This run uses the ASAP7 PDK with modified .lib files. The gates' delay, capacitance and power values were changed, so the results differ from those of the original ASAP7. The other PDK files (.lef, .gds, wire RC) are unchanged.

## src/rtl/nf10_filter_egress_stats.sv

```systemverilog
// nf10_filter_egress_stats: skid-buffered AXI4-Stream stage that counts packets, bytes and
// per-source-port packets as downstream accepts them.
module nf10_filter_egress_stats #(
  parameter int C_AXIS_DATA_WIDTH  = 256,
  parameter int C_AXIS_TUSER_WIDTH = 128,
  parameter int C_CNT_WIDTH        = 32
) (
  input  logic                            axi_aclk,
  input  logic                            axi_aresetn,
  input  logic [C_AXIS_DATA_WIDTH-1:0]    s_axis_tdata,
  input  logic [C_AXIS_DATA_WIDTH/8-1:0]  s_axis_tstrb,
  input  logic [C_AXIS_TUSER_WIDTH-1:0]   s_axis_tuser,
  input  logic                            s_axis_tvalid,
  input  logic                            s_axis_tlast,
  output logic                            s_axis_tready,
  output logic [C_AXIS_DATA_WIDTH-1:0]    m_axis_tdata,
  output logic [C_AXIS_DATA_WIDTH/8-1:0]  m_axis_tstrb,
  output logic [C_AXIS_TUSER_WIDTH-1:0]   m_axis_tuser,
  output logic                            m_axis_tvalid,
  output logic                            m_axis_tlast,
  input  logic                            m_axis_tready,
  input  logic                            stats_clear,
  output logic [C_CNT_WIDTH-1:0]          pkt_count,
  output logic [C_CNT_WIDTH-1:0]          byte_count,
  output logic [4*C_CNT_WIDTH-1:0]        port_pkt_count
);
  localparam int W = C_AXIS_DATA_WIDTH + C_AXIS_DATA_WIDTH/8 + C_AXIS_TUSER_WIDTH + 1;
  typedef enum logic {SOP, MID} state_t;
  logic [W-1:0] s_beat, main_q, skid_q;
  logic main_valid, skid_valid, m_fire, s_fire, load_main, sop_ev, eop_ev;
  logic [C_CNT_WIDTH-1:0] port_cnt [4];
  state_t state, state_nxt;
  assign s_beat = {s_axis_tdata, s_axis_tstrb, s_axis_tuser, s_axis_tlast};
  assign {m_axis_tdata, m_axis_tstrb, m_axis_tuser, m_axis_tlast} = main_q;
  assign m_axis_tvalid = main_valid;
  assign s_axis_tready = ~skid_valid;
  assign m_fire = main_valid & m_axis_tready;
  assign s_fire = s_axis_tvalid & ~skid_valid;
  assign load_main = ~main_valid | m_fire;
  // skid can only be occupied while main is stalled, so it always refills main first
  always_ff @(posedge axi_aclk or negedge axi_aresetn)
    if (!axi_aresetn) begin
      main_valid <= 1'b0;
      skid_valid <= 1'b0;
      main_q     <= '0;
      skid_q     <= '0;
    end else begin
      main_valid <= load_main ? (skid_valid | s_fire) : main_valid;
      main_q     <= (load_main & (skid_valid | s_fire)) ? (skid_valid ? skid_q : s_beat) : main_q;
      skid_valid <= load_main ? 1'b0 : (skid_valid | s_fire);
      skid_q     <= (~load_main & s_fire) ? s_beat : skid_q;
    end
  always_ff @(posedge axi_aclk or negedge axi_aresetn)
    if (!axi_aresetn) state <= SOP;
    else              state <= state_nxt;
  always_comb state_nxt = ~m_fire ? state : (m_axis_tlast ? SOP : MID);
  always_comb begin
    sop_ev = m_fire & (state == SOP);
    eop_ev = m_fire & m_axis_tlast;
  end
  always_ff @(posedge axi_aclk or negedge axi_aresetn)
    if (!axi_aresetn) begin
      pkt_count  <= '0;
      byte_count <= '0;
      for (int i = 0; i < 4; i++) port_cnt[i] <= '0;
    end else begin
      pkt_count  <= stats_clear ? '0 : pkt_count + C_CNT_WIDTH'(eop_ev);
      byte_count <= stats_clear ? '0 : byte_count + (sop_ev ? C_CNT_WIDTH'(m_axis_tuser[15:0]) : '0);
      for (int i = 0; i < 4; i++)
        port_cnt[i] <= stats_clear ? '0 : port_cnt[i] + C_CNT_WIDTH'(sop_ev & m_axis_tuser[16+2*i]);
    end
  for (genvar i = 0; i < 4; i++) begin : g_port
    assign port_pkt_count[i*C_CNT_WIDTH +: C_CNT_WIDTH] = port_cnt[i];
  end
endmodule

```

## config.mk

```make
export PLATFORM = asap7
export DESIGN_NAME = nf10_filter_egress_stats
export DESIGN_NICKNAME = d
export VERILOG_FILES = /design/src/rtl/nf10_filter_egress_stats.sv
export SDC_FILE = /design/constraint.sdc
export NUM_CORES = 2
export LEC_CHECK = 0
export BC_NLDM_LIB_FILES = /design/modified/asap7sc7p5t_AO_RVT_FF_nldm_211120.lib /design/modified/asap7sc7p5t_INVBUF_RVT_FF_nldm_220122.lib /design/modified/asap7sc7p5t_OA_RVT_FF_nldm_211120.lib /design/modified/asap7sc7p5t_SIMPLE_RVT_FF_nldm_211120.lib /design/modified/asap7sc7p5t_SEQ_RVT_FF_nldm_220123.lib
export BUFFER_PORTS_ARGS = -buffer_cell BUFx4_ASAP7_75t_R
export CAP_MARGIN = 5
export CORE_MARGIN = 2
export CORE_UTILIZATION = 30
export CORNER = BC
export DETAILED_ROUTE_END_ITERATION = 8
export PLACE_DENSITY = 0.55
export SYNTH_ARGS = -nofsm -noshare
export SYNTH_HDL_FRONTEND = slang
export SYNTH_SLANG_ARGS = --single-unit
export TNS_END_PERCENT = 10
```

## constraint.sdc

```tcl
# times in ps, capacitances in fF
create_clock -name axi_aclk -period 610 [get_ports axi_aclk]
set_input_delay 0 -clock axi_aclk [delete_from_list [all_inputs] [get_ports axi_aclk]]
set_output_delay 0 -clock axi_aclk [all_outputs]
set_load 1 [all_outputs]
```

## asap7_excerpts/config.mk

```make
# From asap7/config.mk (excerpt)
# The design's config.mk overrides what is set with ?=.
export DONT_USE_CELLS          = *x1p*_ASAP7* *xp*_ASAP7*
export DONT_USE_CELLS          += SDF* ICG*
export MIN_ROUTING_LAYER       ?= M2
export MIN_CLK_ROUTING_LAYER   ?= M4
export MAX_ROUTING_LAYER       ?= M7
```

## asap7_excerpts/tech.lef

```lef
# From asap7/lef/asap7_tech_1x_201209.lef (excerpt)
LAYER M1
  TYPE ROUTING ;
  DIRECTION VERTICAL ;
  PITCH 0.036 ;
  WIDTH 0.018 ;
END M1
LAYER M2
  TYPE ROUTING ;
  DIRECTION HORIZONTAL ;
  WIDTH 0.018 ;
  PITCH 0.045 0.036 ;
END M2
LAYER M3
  TYPE ROUTING ;
  DIRECTION VERTICAL ;
  PITCH 0.036 ;
  WIDTH 0.018 ;
END M3
LAYER M4
  TYPE ROUTING ;
  DIRECTION HORIZONTAL ;
  PITCH 0.048 ;
  WIDTH 0.024 ;
END M4
LAYER M5
  TYPE ROUTING ;
  DIRECTION VERTICAL ;
  PITCH 0.048 ;
  WIDTH 0.024 ;
END M5
LAYER M6
  TYPE ROUTING ;
  DIRECTION HORIZONTAL ;
  PITCH 0.064 ;
  WIDTH 0.032 ;
END M6
LAYER M7
  TYPE ROUTING ;
  DIRECTION VERTICAL ;
  PITCH 0.064 ;
  WIDTH 0.032 ;
  TYPE ROUTING ;
  DIRECTION VERTICAL ;
END M7
# From asap7/lef/asap7sc7p5t_28_R_1x_220121a.lef (excerpt)
SITE asap7sc7p5t
  CLASS CORE ;
  SIZE 0.054 BY 0.270 ;
END asap7sc7p5t
```

## asap7_excerpts/setRC.tcl

```tcl
# From asap7/setRC.tcl (excerpt)
# Resistance in kohm and capacitance in fF, per um of wire. Final timing uses extracted values instead.
set_layer_rc -layer M2 -resistance 4.62311E-02 -capacitance 1.84542E-01
set_layer_rc -layer M3 -resistance 3.63251E-02 -capacitance 1.53955E-01
set_layer_rc -layer M4 -resistance 2.03083E-02 -capacitance 1.89434E-01
set_layer_rc -layer M5 -resistance 1.93005E-02 -capacitance 1.71593E-01
set_layer_rc -layer M6 -resistance 1.18619E-02 -capacitance 1.76146E-01
set_layer_rc -layer M7 -resistance 1.25311E-02 -capacitance 1.47030E-01
set_wire_rc -signal -resistance 3.23151E-02 -capacitance 1.73323E-01
set_wire_rc -clock -resistance 5.13971E-02 -capacitance 1.44549E-01
```

## asap7_excerpts/modified/cells.lib

```liberty
/* Modified .lib (not the original ASAP7 values) */
/* Excerpt of the modified library that the flow read. Cells: for some kinds of gate, the type with
   the most total area after synthesis. Some cells of the worst setup path after layout are
   included. Delay tables are given for some arcs of that path, cut to the rows and columns near its
   slews and loads. Further tables are examples, with their first few index points only. All files
   have the units and conditions of the first. Everything else is left out. */
/* /design/modified/asap7sc7p5t_AO_RVT_FF_nldm_211120.lib (modified) */
library (asap7sc7p5t_AO_RVT_FF_nldm_211120) {
  delay_model : table_lookup;
  capacitive_load_unit (1,ff);
  leakage_power_unit : "1pW";
  time_unit : "1ps";
  voltage_unit : "1V";
  nom_voltage : 0.77;
  lu_table_template (delay_template_7x7_x1) {
    variable_1 : input_net_transition;
    variable_2 : total_output_net_capacitance;
  }
  power_lut_template (power_template_7x7_x1) {
    variable_1 : input_transition_time;
    variable_2 : total_output_net_capacitance;
  }
  cell (AOI21x1_ASAP7_75t_R) {
    area : 0.11664;
    leakage_power () {
      value : 187.439;
    }
    pin (Y) {
      direction : output;
      function : "(!A1 * !B) + (!A2 * !B)";
      timing () {
        related_pin : "A1";
        timing_sense : negative_unate;
        timing_type : combinational;
        cell_rise (delay_template_7x7_x1) {
          index_1 ("5, 10, 20");
          index_2 ("0.36, 0.72");
          values ( \
            "5.07292, 5.95371", \
            "5.8721, 6.85127", \
            "6.9655, 8.09298" \
          );
        }
      }
      internal_power () {
        related_pin : "B";
        when : "(!A1 * !A2)";
        rise_power (power_template_7x7_x1) {
          index_1 ("5, 10");
          index_2 ("0.36, 0.72");
          values ( \
            "0.250096, 0.253778", \
            "0.245887, 0.24793" \
          );
        }
      }
    }
    pin (A1) {
      direction : input;
      capacitance : 1.1778;
    }
    pin (A2) {
      direction : input;
      capacitance : 1.03528;
    }
    pin (B) {
      direction : input;
      capacitance : 1.17954;
    }
  }
}
/* /design/modified/asap7sc7p5t_INVBUF_RVT_FF_nldm_220122.lib (modified) */
library (asap7sc7p5t_INVBUF_RVT_FF_nldm_211120) {
  lu_table_template (delay_template_7x7_x1) {
    variable_1 : input_net_transition;
    variable_2 : total_output_net_capacitance;
  }
  cell (BUFx2_ASAP7_75t_R) {
    area : 0.0729;
    leakage_power () {
      value : 109.593;
    }
    pin (Y) {
      direction : output;
      function : "A";
      timing () {
        related_pin : "A";
        timing_sense : positive_unate;
        timing_type : combinational;
        cell_rise (delay_template_7x7_x1) {
          index_1 ("5, 10");
          index_2 ("1.44, 2.88");
          values ( \
            "9.36809, 11.0564", \
            "10.4938, 12.1778" \
          );
        }
      }
    }
    pin (A) {
      direction : input;
      capacitance : 0.54819;
    }
  }
  cell (INVx1_ASAP7_75t_R) {
    area : 0.04374;
    leakage_power () {
      value : 61.3185;
    }
    pin (Y) {
      direction : output;
      function : "!A";
      timing () {
        related_pin : "A";
        timing_sense : negative_unate;
        timing_type : combinational;
        cell_rise (delay_template_7x7_x1) {
          index_1 ("5, 10, 20");
          index_2 ("0.72, 1.44");
          values ( \
            "3.24328, 4.47649", \
            "4.16623, 5.52662", \
            "5.47239, 7.2794" \
          );
        }
      }
    }
    pin (A) {
      direction : input;
      capacitance : 0.608507;
    }
  }
}
/* /design/modified/asap7sc7p5t_OA_RVT_FF_nldm_211120.lib (modified) */
library (asap7sc7p5t_OA_RVT_FF_nldm_211120) {
  lu_table_template (delay_template_7x7_x1) {
    variable_1 : input_net_transition;
    variable_2 : total_output_net_capacitance;
  }
  power_lut_template (power_template_7x7_x1) {
    variable_1 : input_transition_time;
    variable_2 : total_output_net_capacitance;
  }
  cell (OA211x2_ASAP7_75t_R) {
    area : 0.11664;
    leakage_power () {
      value : 157.114;
    }
    pin (Y) {
      direction : output;
      function : "(A1 * B * C) + (A2 * B * C)";
      timing () {
        related_pin : "A1";
        timing_sense : positive_unate;
        timing_type : combinational;
        cell_rise (delay_template_7x7_x1) {
          index_1 ("5, 10, 20");
          index_2 ("1.44, 2.88");
          values ( \
            "18.1975, 20.9089", \
            "19.532, 22.1534", \
            "22.1014, 24.7865" \
          );
        }
      }
      internal_power () {
        related_pin : "C";
        when : "(!A1 * A2 * B)";
        rise_power (power_template_7x7_x1) {
          index_1 ("5, 10, 20");
          index_2 ("1.44, 2.88, 5.76");
          values ( \
            "0.195916, 0.201037, 0.20892", \
            "0.194099, 0.199047, 0.206998", \
            "0.191844, 0.196024, 0.198462" \
          );
        }
      }
    }
    pin (A1) {
      direction : input;
      capacitance : 0.638576;
    }
    pin (A2) {
      direction : input;
      capacitance : 0.673094;
    }
    pin (B) {
      direction : input;
      capacitance : 0.51568;
    }
    pin (C) {
      direction : input;
      capacitance : 0.527768;
    }
  }
}
/* /design/modified/asap7sc7p5t_SIMPLE_RVT_FF_nldm_211120.lib (modified) */
library (asap7sc7p5t_SIMPLE_RVT_FF_nldm_250407) {
  lu_table_template (delay_template_7x7) {
    variable_1 : input_net_transition;
    variable_2 : total_output_net_capacitance;
  }
  cell (AND2x2_ASAP7_75t_R) {
    area : 0.08748;
    pin (Y) {
      direction : output;
      function : "(A * B)";
      timing () {
        related_pin : "B";
        timing_sense : positive_unate;
        timing_type : combinational;
        cell_rise (delay_template_7x7) {
          index_1 ("5, 10");
          index_2 ("1.44, 2.88");
          values ( \
            "15.5713, 18.2585", \
            "17.1279, 19.8035" \
          );
        }
      }
    }
    pin (A) {
      direction : input;
      capacitance : 0.599459;
    }
    pin (B) {
      direction : input;
      capacitance : 0.611632;
    }
  }
  cell (AND3x1_ASAP7_75t_R) {
    area : 0.08748;
    cell_leakage_power : 130.254;
    leakage_power () {
      value : 130.254;
    }
    pin (Y) {
      direction : output;
      function : "(A * B * C)";
    }
    pin (A) {
      direction : input;
      capacitance : 0.692521;
    }
    pin (B) {
      direction : input;
      capacitance : 0.649194;
    }
    pin (C) {
      direction : input;
      capacitance : 0.684142;
    }
  }
  cell (MAJx2_ASAP7_75t_R) {
    area : 0.13122;
    cell_leakage_power : 177.393;
    leakage_power () {
      value : 177.393;
    }
    pin (Y) {
      direction : output;
      function : "(A * B) + (A * C) + (B * C)";
      timing () {
        related_pin : "A";
        timing_sense : positive_unate;
        timing_type : combinational;
        cell_rise (delay_template_7x7) {
          index_1 ("5, 10");
          index_2 ("1.44, 2.88");
          values ( \
            "11.0522, 12.7622", \
            "12.0128, 13.7201" \
          );
        }
      }
    }
    pin (A) {
      direction : input;
      capacitance : 0.745901;
    }
    pin (B) {
      direction : input;
      capacitance : 1.41329;
    }
    pin (C) {
      direction : input;
      capacitance : 1.21708;
    }
  }
  cell (NAND2x1_ASAP7_75t_R) {
    area : 0.08748;
    cell_leakage_power : 100.771;
    leakage_power () {
      value : 100.771;
    }
    pin (Y) {
      direction : output;
      function : "(!A) + (!B)";
      timing () {
        related_pin : "B";
        timing_sense : negative_unate;
        timing_type : combinational;
        cell_fall (delay_template_7x7) {
          index_1 ("5, 10, 20");
          index_2 ("23.04, 46.08");
          values ( \
            "54.6826, 105.121", \
            "56.3435, 106.852", \
            "59.7206, 110.213" \
          );
        }
      }
    }
    pin (A) {
      direction : input;
      capacitance : 0.938713;
    }
    pin (B) {
      direction : input;
      capacitance : 0.940078;
    }
  }
  cell (NOR2x1_ASAP7_75t_R) {
    area : 0.08748;
    cell_leakage_power : 61.011;
    leakage_power () {
      value : 61.011;
    }
    pin (Y) {
      direction : output;
      function : "(!A * !B)";
      timing () {
        related_pin : "A";
        timing_sense : negative_unate;
        timing_type : combinational;
        cell_rise (delay_template_7x7) {
          index_1 ("5, 10");
          index_2 ("0.72, 1.44, 2.88");
          values ( \
            "6.58985, 8.42458, 12.0131", \
            "7.77353, 9.66682, 13.2732" \
          );
        }
      }
    }
    pin (A) {
      direction : input;
      capacitance : 1.06765;
    }
    pin (B) {
      direction : input;
      capacitance : 1.08211;
    }
  }
  cell (OR3x1_ASAP7_75t_R) {
    area : 0.08748;
    cell_leakage_power : 97.561;
    leakage_power () {
      value : 97.561;
    }
    pin (Y) {
      direction : output;
      function : "(A) + (B) + (C)";
      timing () {
        related_pin : "C";
        timing_sense : positive_unate;
        timing_type : combinational;
        cell_fall (delay_template_7x7) {
          index_1 ("20, 40, 80");
          index_2 ("1.44, 2.88, 5.76");
          values ( \
            "23.8939, 27.9837, 35.0809", \
            "26.4239, 30.6318, 37.8293", \
            "30.3507, 34.6825, 42.0355" \
          );
        }
      }
    }
    pin (A) {
      direction : input;
      capacitance : 0.581789;
    }
    pin (B) {
      direction : input;
      capacitance : 0.545736;
    }
    pin (C) {
      direction : input;
      capacitance : 0.575179;
    }
  }
  cell (OR5x1_ASAP7_75t_R) {
    area : 0.11664;
    pin (Y) {
      direction : output;
      function : "(A) + (B) + (C) + (D) + (E)";
      timing () {
        related_pin : "E";
        timing_sense : positive_unate;
        timing_type : combinational;
        cell_fall (delay_template_7x7) {
          index_1 ("20, 40");
          index_2 ("2.88, 5.76");
          values ( \
            "40.4384, 48.5809", \
            "42.7403, 50.9131" \
          );
        }
      }
    }
    pin (A) {
      direction : input;
      capacitance : 0.504933;
    }
    pin (B) {
      direction : input;
      capacitance : 0.465005;
    }
    pin (C) {
      direction : input;
      capacitance : 0.463222;
    }
    pin (D) {
      direction : input;
      capacitance : 0.463583;
    }
    pin (E) {
      direction : input;
      capacitance : 0.499868;
    }
  }
  cell (TIEHIx1_ASAP7_75t_R) {
    area : 0.04374;
    cell_leakage_power : 1.11565;
    leakage_power () {
      value : 1.11565;
    }
    pin (H) {
      direction : output;
      function : "1";
    }
  }
  cell (XNOR2x2_ASAP7_75t_R) {
    area : 0.16038;
    cell_leakage_power : 260.877;
    leakage_power () {
      value : 260.877;
    }
    pin (Y) {
      direction : output;
      function : "(A * B) + (!A * !B)";
      timing () {
        related_pin : "B";
        timing_sense : non_unate;
        timing_type : combinational;
        cell_rise (delay_template_7x7) {
          index_1 ("10, 20, 40");
          index_2 ("1.44, 2.88");
          values ( \
            "18.9208, 20.8923", \
            "21.2126, 23.1829", \
            "24.3461, 26.3184" \
          );
        }
      }
    }
    pin (A) {
      direction : input;
      capacitance : 1.2554;
    }
    pin (B) {
      direction : input;
      capacitance : 1.17663;
    }
  }
}
/* /design/modified/asap7sc7p5t_SEQ_RVT_FF_nldm_220123.lib (modified) */
library (asap7sc7p5t_SEQ_RVT_FF_nldm_220123) {
  lu_table_template (delay_template_7x7) {
    variable_1 : input_net_transition;
    variable_2 : total_output_net_capacitance;
  }
  power_lut_template (passive_power_template_7x1) {
    variable_1 : input_transition_time;
  }
  cell (DFFASRHQNx1_ASAP7_75t_R) {
    area : 0.37908;
    leakage_power () {
      value : 402.316;
    }
    pin (QN) {
      direction : output;
      function : "IQN";
      timing () {
        related_pin : "CLK";
        timing_sense : non_unate;
        timing_type : rising_edge;
        cell_rise (delay_template_7x7) {
          index_1 ("10, 20, 40");
          index_2 ("1.44, 2.88");
          values ( \
            "26.8806, 30.6134", \
            "28.6139, 32.3463", \
            "31.127, 34.8604" \
          );
        }
      }
    }
    pin (CLK) {
      direction : input;
      capacitance : 0.523278;
      internal_power () {
        when : "(!D * !RESETN * !SETN * !QN)";
        rise_power (passive_power_template_7x1) {
          index_1 ("5, 10");
          values ( \
            "0.270945, 0.267025" \
          );
        }
      }
    }
    pin (D) {
      direction : input;
      capacitance : 0.648366;
    }
    pin (RESETN) {
      direction : input;
      capacitance : 0.835025;
    }
    pin (SETN) {
      direction : input;
      capacitance : 1.21104;
    }
    ff (IQN,IQNN) {
      clear : "!SETN";
      clocked_on : "CLK";
      next_state : "!D";
      preset : "!RESETN";
    }
  }
}
```

(results with the modified .lib)
# After elaboration in Yosys (flattened, before gate mapping)
# Index checks and enable logic that the tools add are counted.
[totals] regBits=1029 latch_bits=0 ramBits=0 romBits=0 inputBits=422 out_inout_bits=611 elab_cells=43 n_memories=0
[op_classes] addsub=6 mul=0 n_div=0 n_lt_le_gt_ge=0 eq_ne=0 shift=0 n_mux=10 bitwise=16 n_reduce_logical=0
[ops] cell="417-bit 2-to-1 mux" n=1
[ops] cell="32-bit 2-to-1 mux" n=6
[ops] cell="32-bit by 1-bit adder with 32-bit output" n=5
[ops] cell="32-bit by 16-bit adder with 32-bit output" n=1
[ops] cell="16-bit 2-to-1 mux" n=1
[ops] cell="1-bit bitwise AND" n=10
[ops] cell="1-bit NOT" n=4
[ops] cell="1-bit 2-to-1 mux" n=2
[ops] cell="1-bit OR" n=2

# Longest topological paths before layout
[logic_depth] word_depth=5 ltp_mapped=14 depth_no_buf=12

# Worst setup path before layout
# Ideal clock, no wire load.
[synth_path] kind="register to register" startpoint="register pkt_count[0]" endpoint="register pkt_count[31]" arrival_ps=283.2 required_time_ps=600.7 setup_slack_ps=317.5 path_stages_with_launch=9 n_path_buf=0 period_less_slack_ps=292.5 cell_sequence="DFFASRHQNx1 -> OR3x1 -> OR4x2 -> OR5x1 -> OR5x1 -> OR5x1 -> OR5x1 -> XNOR2x1 -> AND2x4"
[synth_between] elab_chain_len=2
[synth_lines] element="start, declared" line="23" source="output logic [C_CNT_WIDTH-1:0] pkt_count,"
[synth_lines] element="start signal, assigned" line="67" source="pkt_count <= stats_clear ? '0 : pkt_count + C_CNT_WIDTH'(eop_ev);"
[synth_lines] element="32-bit by 1-bit adder with 32-bit output" line="67"
[synth_lines] element="32-bit 2-to-1 mux" line="67"
# No other way between the ends.
# A chain may end at the register's enable or synchronous reset.

# Worst setup path after layout
[layout_path] startpoint="register state" endpoint="register port_cnt, in the netlist port_pkt_count[126]"
[layout_between] elab_chain_len=5
[layout_lines] element="start, declared" line="32" source="state_t state, state_nxt;"
[layout_lines] element="start signal, assigned" line="55" source="else state <= state_nxt;"
[layout_lines] element="1-bit NOT" line="58" source="sop_ev = m_fire & (state == SOP);"
[layout_lines] element="1-bit bitwise AND" line="58"
[layout_lines] element="1-bit bitwise AND" line="70" source="port_cnt[i] <= stats_clear ? '0 : port_cnt[i] + C_CNT_WIDTH'(sop_ev & m_axis_tuser[16+2*i]);"
[layout_lines] element="32-bit by 1-bit adder with 32-bit output" line="70"
[layout_lines] element="32-bit 2-to-1 mux" line="70"
[layout_lines] element="end signal, assigned by index" line="70"
[layout_lines] element="end, declared" line="31" source="logic [C_CNT_WIDTH-1:0] port_cnt [4];"
# No other way between the ends.

# Use of the excerpt's cells after synthesis
[synth_cells_by_type] cell_type="DFFASRHQNx1" n=1029 total_area_um2=390.073
[synth_cells_by_type] cell_type="AOI21x1" n=427 total_area_um2=49.805
[synth_cells_by_type] cell_type="OA211x2" n=425 total_area_um2=49.572
[synth_cells_by_type] cell_type="NAND2x1" n=495 total_area_um2=43.303
[synth_cells_by_type] cell_type="NOR2x1" n=448 total_area_um2=39.191
[synth_cells_by_type] cell_type="INVx1" n=625 total_area_um2=27.338
[synth_cells_by_type] cell_type="BUFx2" n=338 total_area_um2=24.640
[synth_cells_by_type] cell_type="XNOR2x2" n=96 total_area_um2=15.396
[synth_cells_by_type] cell_type="OR3x1" n=109 total_area_um2=9.535
[synth_cells_by_type] cell_type="AND3x1" n=106 total_area_um2=9.273
[synth_cells_by_type] cell_type="AND2x2" n=99 total_area_um2=8.661
[synth_cells_by_type] cell_type="OR5x1" n=32 total_area_um2=3.732
[synth_cells_by_type] cell_type="MAJx2" n=8 total_area_um2=1.050
[synth_cells_by_type] cell_type="TIEHIx1" n=1 total_area_um2=0.044
[synth_cells_by_type] cell_type="types not in the excerpt (26)" n=660 total_area_um2=63.817
[synth_cells_by_type] cell_type="all cells" n=4898 total_area_um2=735.430

# Slew, load and delay along the final worst setup path
# Loads are pin plus wire capacitance. Wire resistance can move a delay away from a plain table lookup.
[layout_path_start] kind="register to register" launch_clk_at_ps=58.9
[layout_path_arcs] cell_type="DFFASRHQNx1" arc="CLK -> QN" edges="rise -> rise" wire_delay_in_ps=0.0 input_slew_ps=11.6 load_cap_fF=2.66 cell_delay_ps=30.2
[layout_path_arcs] cell_type="NAND2x1" arc="B -> Y" edges="rise -> fall" wire_delay_in_ps=0.1 input_slew_ps=16.9 load_cap_fF=23.61 cell_delay_ps=52.1
[layout_path_arcs] cell_type="OR5x1" arc="D -> Y" edges="fall -> fall" wire_delay_in_ps=16.8 input_slew_ps=138.3 load_cap_fF=5.22 cell_delay_ps=57.6
[layout_path_arcs] cell_type="OR5x1" arc="C -> Y" edges="fall -> fall" wire_delay_in_ps=1.5 input_slew_ps=36.8 load_cap_fF=5.82 cell_delay_ps=49.8
[layout_path_arcs] cell_type="OR3x1" arc="C -> Y" edges="fall -> fall" wire_delay_in_ps=0.9 input_slew_ps=36.8 load_cap_fF=4.73 cell_delay_ps=34.5
[layout_path_arcs] cell_type="OR4x1" arc="C -> Y" edges="fall -> fall" wire_delay_in_ps=0.6 input_slew_ps=28.6 load_cap_fF=3.70 cell_delay_ps=37.1
[layout_path_arcs] cell_type="OR5x1" arc="E -> Y" edges="fall -> fall" wire_delay_in_ps=0.4 input_slew_ps=24.9 load_cap_fF=3.13 cell_delay_ps=41.6
[layout_path_arcs] cell_type="XNOR2x2" arc="B -> Y" edges="fall -> rise" wire_delay_in_ps=0.3 input_slew_ps=23.6 load_cap_fF=0.68 cell_delay_ps=20.7
[layout_path_arcs] cell_type="AND2x2" arc="B -> Y" edges="rise -> rise" wire_delay_in_ps=0.0 input_slew_ps=5.9 load_cap_fF=0.81 cell_delay_ps=14.7
[layout_capture] arrival_ps=418.3 required_time_ps=658.7 setup_slack_ps=240.4

(results with the modified .lib)
==> summary.md <==
| Metric | Value |
|---|---|
| Worst Setup End Kind | `flop` |
| DRT M2 WL | `8280 µm` |
| Clk Tree Root Cell | `BUFx16f` |
| Crit path DAT | `418 ps` |
| Synthesized flop and latch total | `1029` |
| Antenna Cells | `0` |
| Core area | `2430 µm²` |
| Leading cell type in the layout, fill and taps excluded | `BUFx2` |
| Routed WL | `24000 µm` |
| Die height | `53.5 µm` |
| DP Area | `882 µm²` |
| Worst hold margin | `2.51 ps` |
| Part of the Yosys area used for sequential elements | `53.0%` |
| # resized after CTS | `0` |
| Internal power | `3.88 mW` |
| Reg2reg start | `state$_DFFE_PN0P_` |
| Worst R2R End | `port_pkt_count[126]$_DFF_PN0_` |
| Ys async rst share | `100%` |
| Global route total overflow | `0` |
| DRC Markers | `0` |
| # Post-CTS Setup Buffers | `0` |
| Crit path launch type | `flop` |
| Power Dens Cells | `5710 nW/µm²` |
| Ys Warns | `1` |
| Logic gate share of total power | `30.9%` |
| HP Class | `in2reg` |
| WS Path Type | `reg2reg` |
| # rows | `182` |
| Largest family of logic cells by synthesized area | `compound AO/OA/AOI/OAI gates` |
| Clk sinks | `1029` |
| Compound-Gate Fraction of Synth Area | `20.5%` |
| Final Hold Vio Count | `0` |
| Failing checks | `slew limit` |
| Total Routing Usage GR | `9.28%` |
| Critical Path Sink | `port_pkt_count[126]$_DFF_PN0_` |
| Layout cell share with drive strength beyond 1 | `48.5%` |
| Die area | `2860 µm²` |
| TritonRoute pass-1 iters | `4` |
| Post-synthesis cell count | `4898` |
| IO Count | `1033` |
| GPL Wtd Cong | `0.564` |
| Syn-to-layout area delta | `51.0%` |
| Setup Skew | `11.5 ps` |
| XOR/XNOR Fraction of Synth Area | `2.18%` |
| Global-route wire length before repair | `33300 µm` |
| M3 WL post-DR | `11400 µm` |
| H-tree Lvls | `2` |
| VDD IR-drop max | `3170 µV` |
| Starting DRT DRC Count | `1535` |
| Routed len/inst | `2.43 µm` |
| Synth Cell Area | `735 µm²` |
| Required time of the critical path | `659 ps` |
| Tightest Pin Transition | `344 ps` |
| Fin util | `45.7%` |
| Adder-Cell Fraction of Synth Area | `0.170%` |
| Clk slew on worst S/H paths | `12 ps` |
| Setup violators final | `0` |
| Worst-Skew Late Latency | `65 ps` |
| Slew headroom | `-7.48%` |
| Clock buffer depth | `3` |
| CP Max Fanout | `27` |
| M4 Wirelength | `3160 µm` |
| Final Max Tran Viols | `38` |
| Switching Fraction | `38.7%` |
| Quantity of I/O buffers inserted on ports | `1032` |
| Largest net degree at the start of global routing | `131` |
| Critical path startpoint | `state$_DFFE_PN0P_` |
| Maximum clock frequency | `2710 MHz` |
| Max-cap violations | `0` |
| Die Wd | `53.5 µm` |
| Post-layout min period | `370 ps` |
| DRT antenna net count | `0` |
| R2r setup slk | `240 ps` |
| DR vias/cell | `6.67` |
| Distinct cell type count after synthesis | `40` |
| Synth Flop Type | `DFFASRHQNx1` |
| Vias | `66000` |
| Fin crit share | `60.6%` |
| Design area | `1110 µm²` |
| Simple-Gate Fraction of Synth Area | `17.1%` |
| CTS tree | `built` |
| Final #Nets | `9817` |
| TritonCTS Buffers | `60` |
| Synthesized area per cell | `0.150 µm²` |
| Status | `complete, but fails checks` |
| Vias in the first global route | `53600` |
| Sw power | `2.46 mW` |
| Leakage | `910 nW` |
| Sequential share of power | `40.3%` |
| Clock power frac | `28.8%` |
| Commonest non-fill, non-tap cells in the layout | `BUFx2 (2655), BUFx4 (1031), DFFASRHQNx1 (1029), TIEHIx1 (1029), INVx1 (624)` |
| Sum Neg Setup Slack | `0 ps` |
| RSZ-0062 raised after global routing | `no` |
| Starting Density | `30.3%` |
| Post-DP HPWL | `16400 µm` |
| Reg2Reg Depth | `8` |
## area by class of cell
cell class / instances / area, µm²
Fill cell: 11500 / 1320
Sequential cell: 1029 / 390
Timing Repair Buffer: 3744 / 306
Multi-Input combinational cell: 2905 / 293
Tie cell: 1029 / 45.0
Clock buffer: 84 / 30.8
Inverter: 625 / 27.4
Tap cell: 456 / 13.3
Clock inverter: 27 / 4.65
## how the worst min path moves through the flow
| stage | endpoint | from | depth (start not counted) | slack (ps) |
|---|---|---|---|---|
| after global placement | port_pkt_count[27]$_DFF_PN0_ | axi_aresetn | 1 | 10 |
| final | skid_q[18]$_DFFE_PN0P_ | s_axis_tuser[17] | 7 | 3 |
| after CTS | skid_valid$_DFF_PN0_ | s_axis_tvalid | 2 | -46 |
| after detailed placement | port_pkt_count[27]$_DFF_PN0_ | axi_aresetn | 1 | 10 |
| after floorplan | byte_count[0]$_DFF_PN0_ | axi_aresetn | 0 | -11 |
| after global routing | skid_q[296]$_DFFE_PN0P_ | s_axis_tdata[135] | 8 | -3 |
## state kept, by name, indices dropped and copies added, names as in the netlist
name            cells
skid_q            417
skid_valid          1
m_axis_tvalid       1
port_pkt_count    128
main_q            417
pkt_count          32
state               1
byte_count         32
## cell usage after synthesis, types with 54 or more instances
cell	n	area, µm²
DFFASRHQNx1	1029	390
INVx1	625	27.3
NAND2x1	495	43.3
NOR2x1	448	39.2
AO21x1	447	39.1
AOI21x1	427	49.8
OA211x2	425	49.6
BUFx2	338	24.6
OR3x1	109	9.54
AND3x1	106	9.27
AND2x2	99	8.66
XNOR2x2	96	15.4
OR2x2	54	4.72
## power groups by stage
stage / combinational, mW / clock (mW) / sequential [mW]
final: 1.96 / 1.82 / 2.55
after detailed placement: 1.59 / 0 / 2.58
after CTS: 1.84 / 1.85 / 2.55
after global routing: 2.08 / 1.92 / 2.58
after global placement: 1.58 / 0 / 2.57
after floorplan: 1.05 / 0 / 2.51
## critical path, cell delays in order, from the launching register on
cell	delay, ps
DFFASRHQNx1	30
NAND2x1	52
OR5x1	58
OR5x1	50
OR3x1	35
OR4x1	37
OR5x1	42
XNOR2x2	21
AND2x2	15
## cell families (layout without fill, tap and decap cells)
family	Yosys count	after routing
DFF	1029	1029
and+or+nand+nor	1409	1409
adders and majority gates	9	9
other	1	1029
AOI/OAI and AO/OA	1387	1387
xor gates and xnor gates	100	100
buffers and inverters	963	4480
## per-layer routing
| metal | GRT usage, % | vias up | share of wire, % |
|---|---|---|---|
| M1 | - | 24000 | - |
| M6 | 0.0577 | 2 | 0.067 |
| M4 | 4.49 | 754 | 13 |
| M7 | 0 | - | 0 |
| M3 | 17.6 | 4375 | 48 |
| M2 | 20.6 | 36800 | 34 |
| M5 | 3.05 | 6 | 4.8 |
## stage by stage
step	instances	setup slack [ps]	total power [mW]
after detailed placement	7139	248	4.16
after global routing	9899	231	6.58
after global placement	7138	252	4.15
after floorplan	5926	318	3.56
after CTS	8703	246	6.24
final	9899	240	6.34
## what timing repair did
| item | 4_1_cts | 5_1_grt |
|---|---|---|
| hold endpoints to repair | 1342 | 764 |
| hold buffers | 1453 | 1196 |
| setup endpoints to repair | 0 | 0 |
Note: power is estimated with default switching activity, not from simulation.
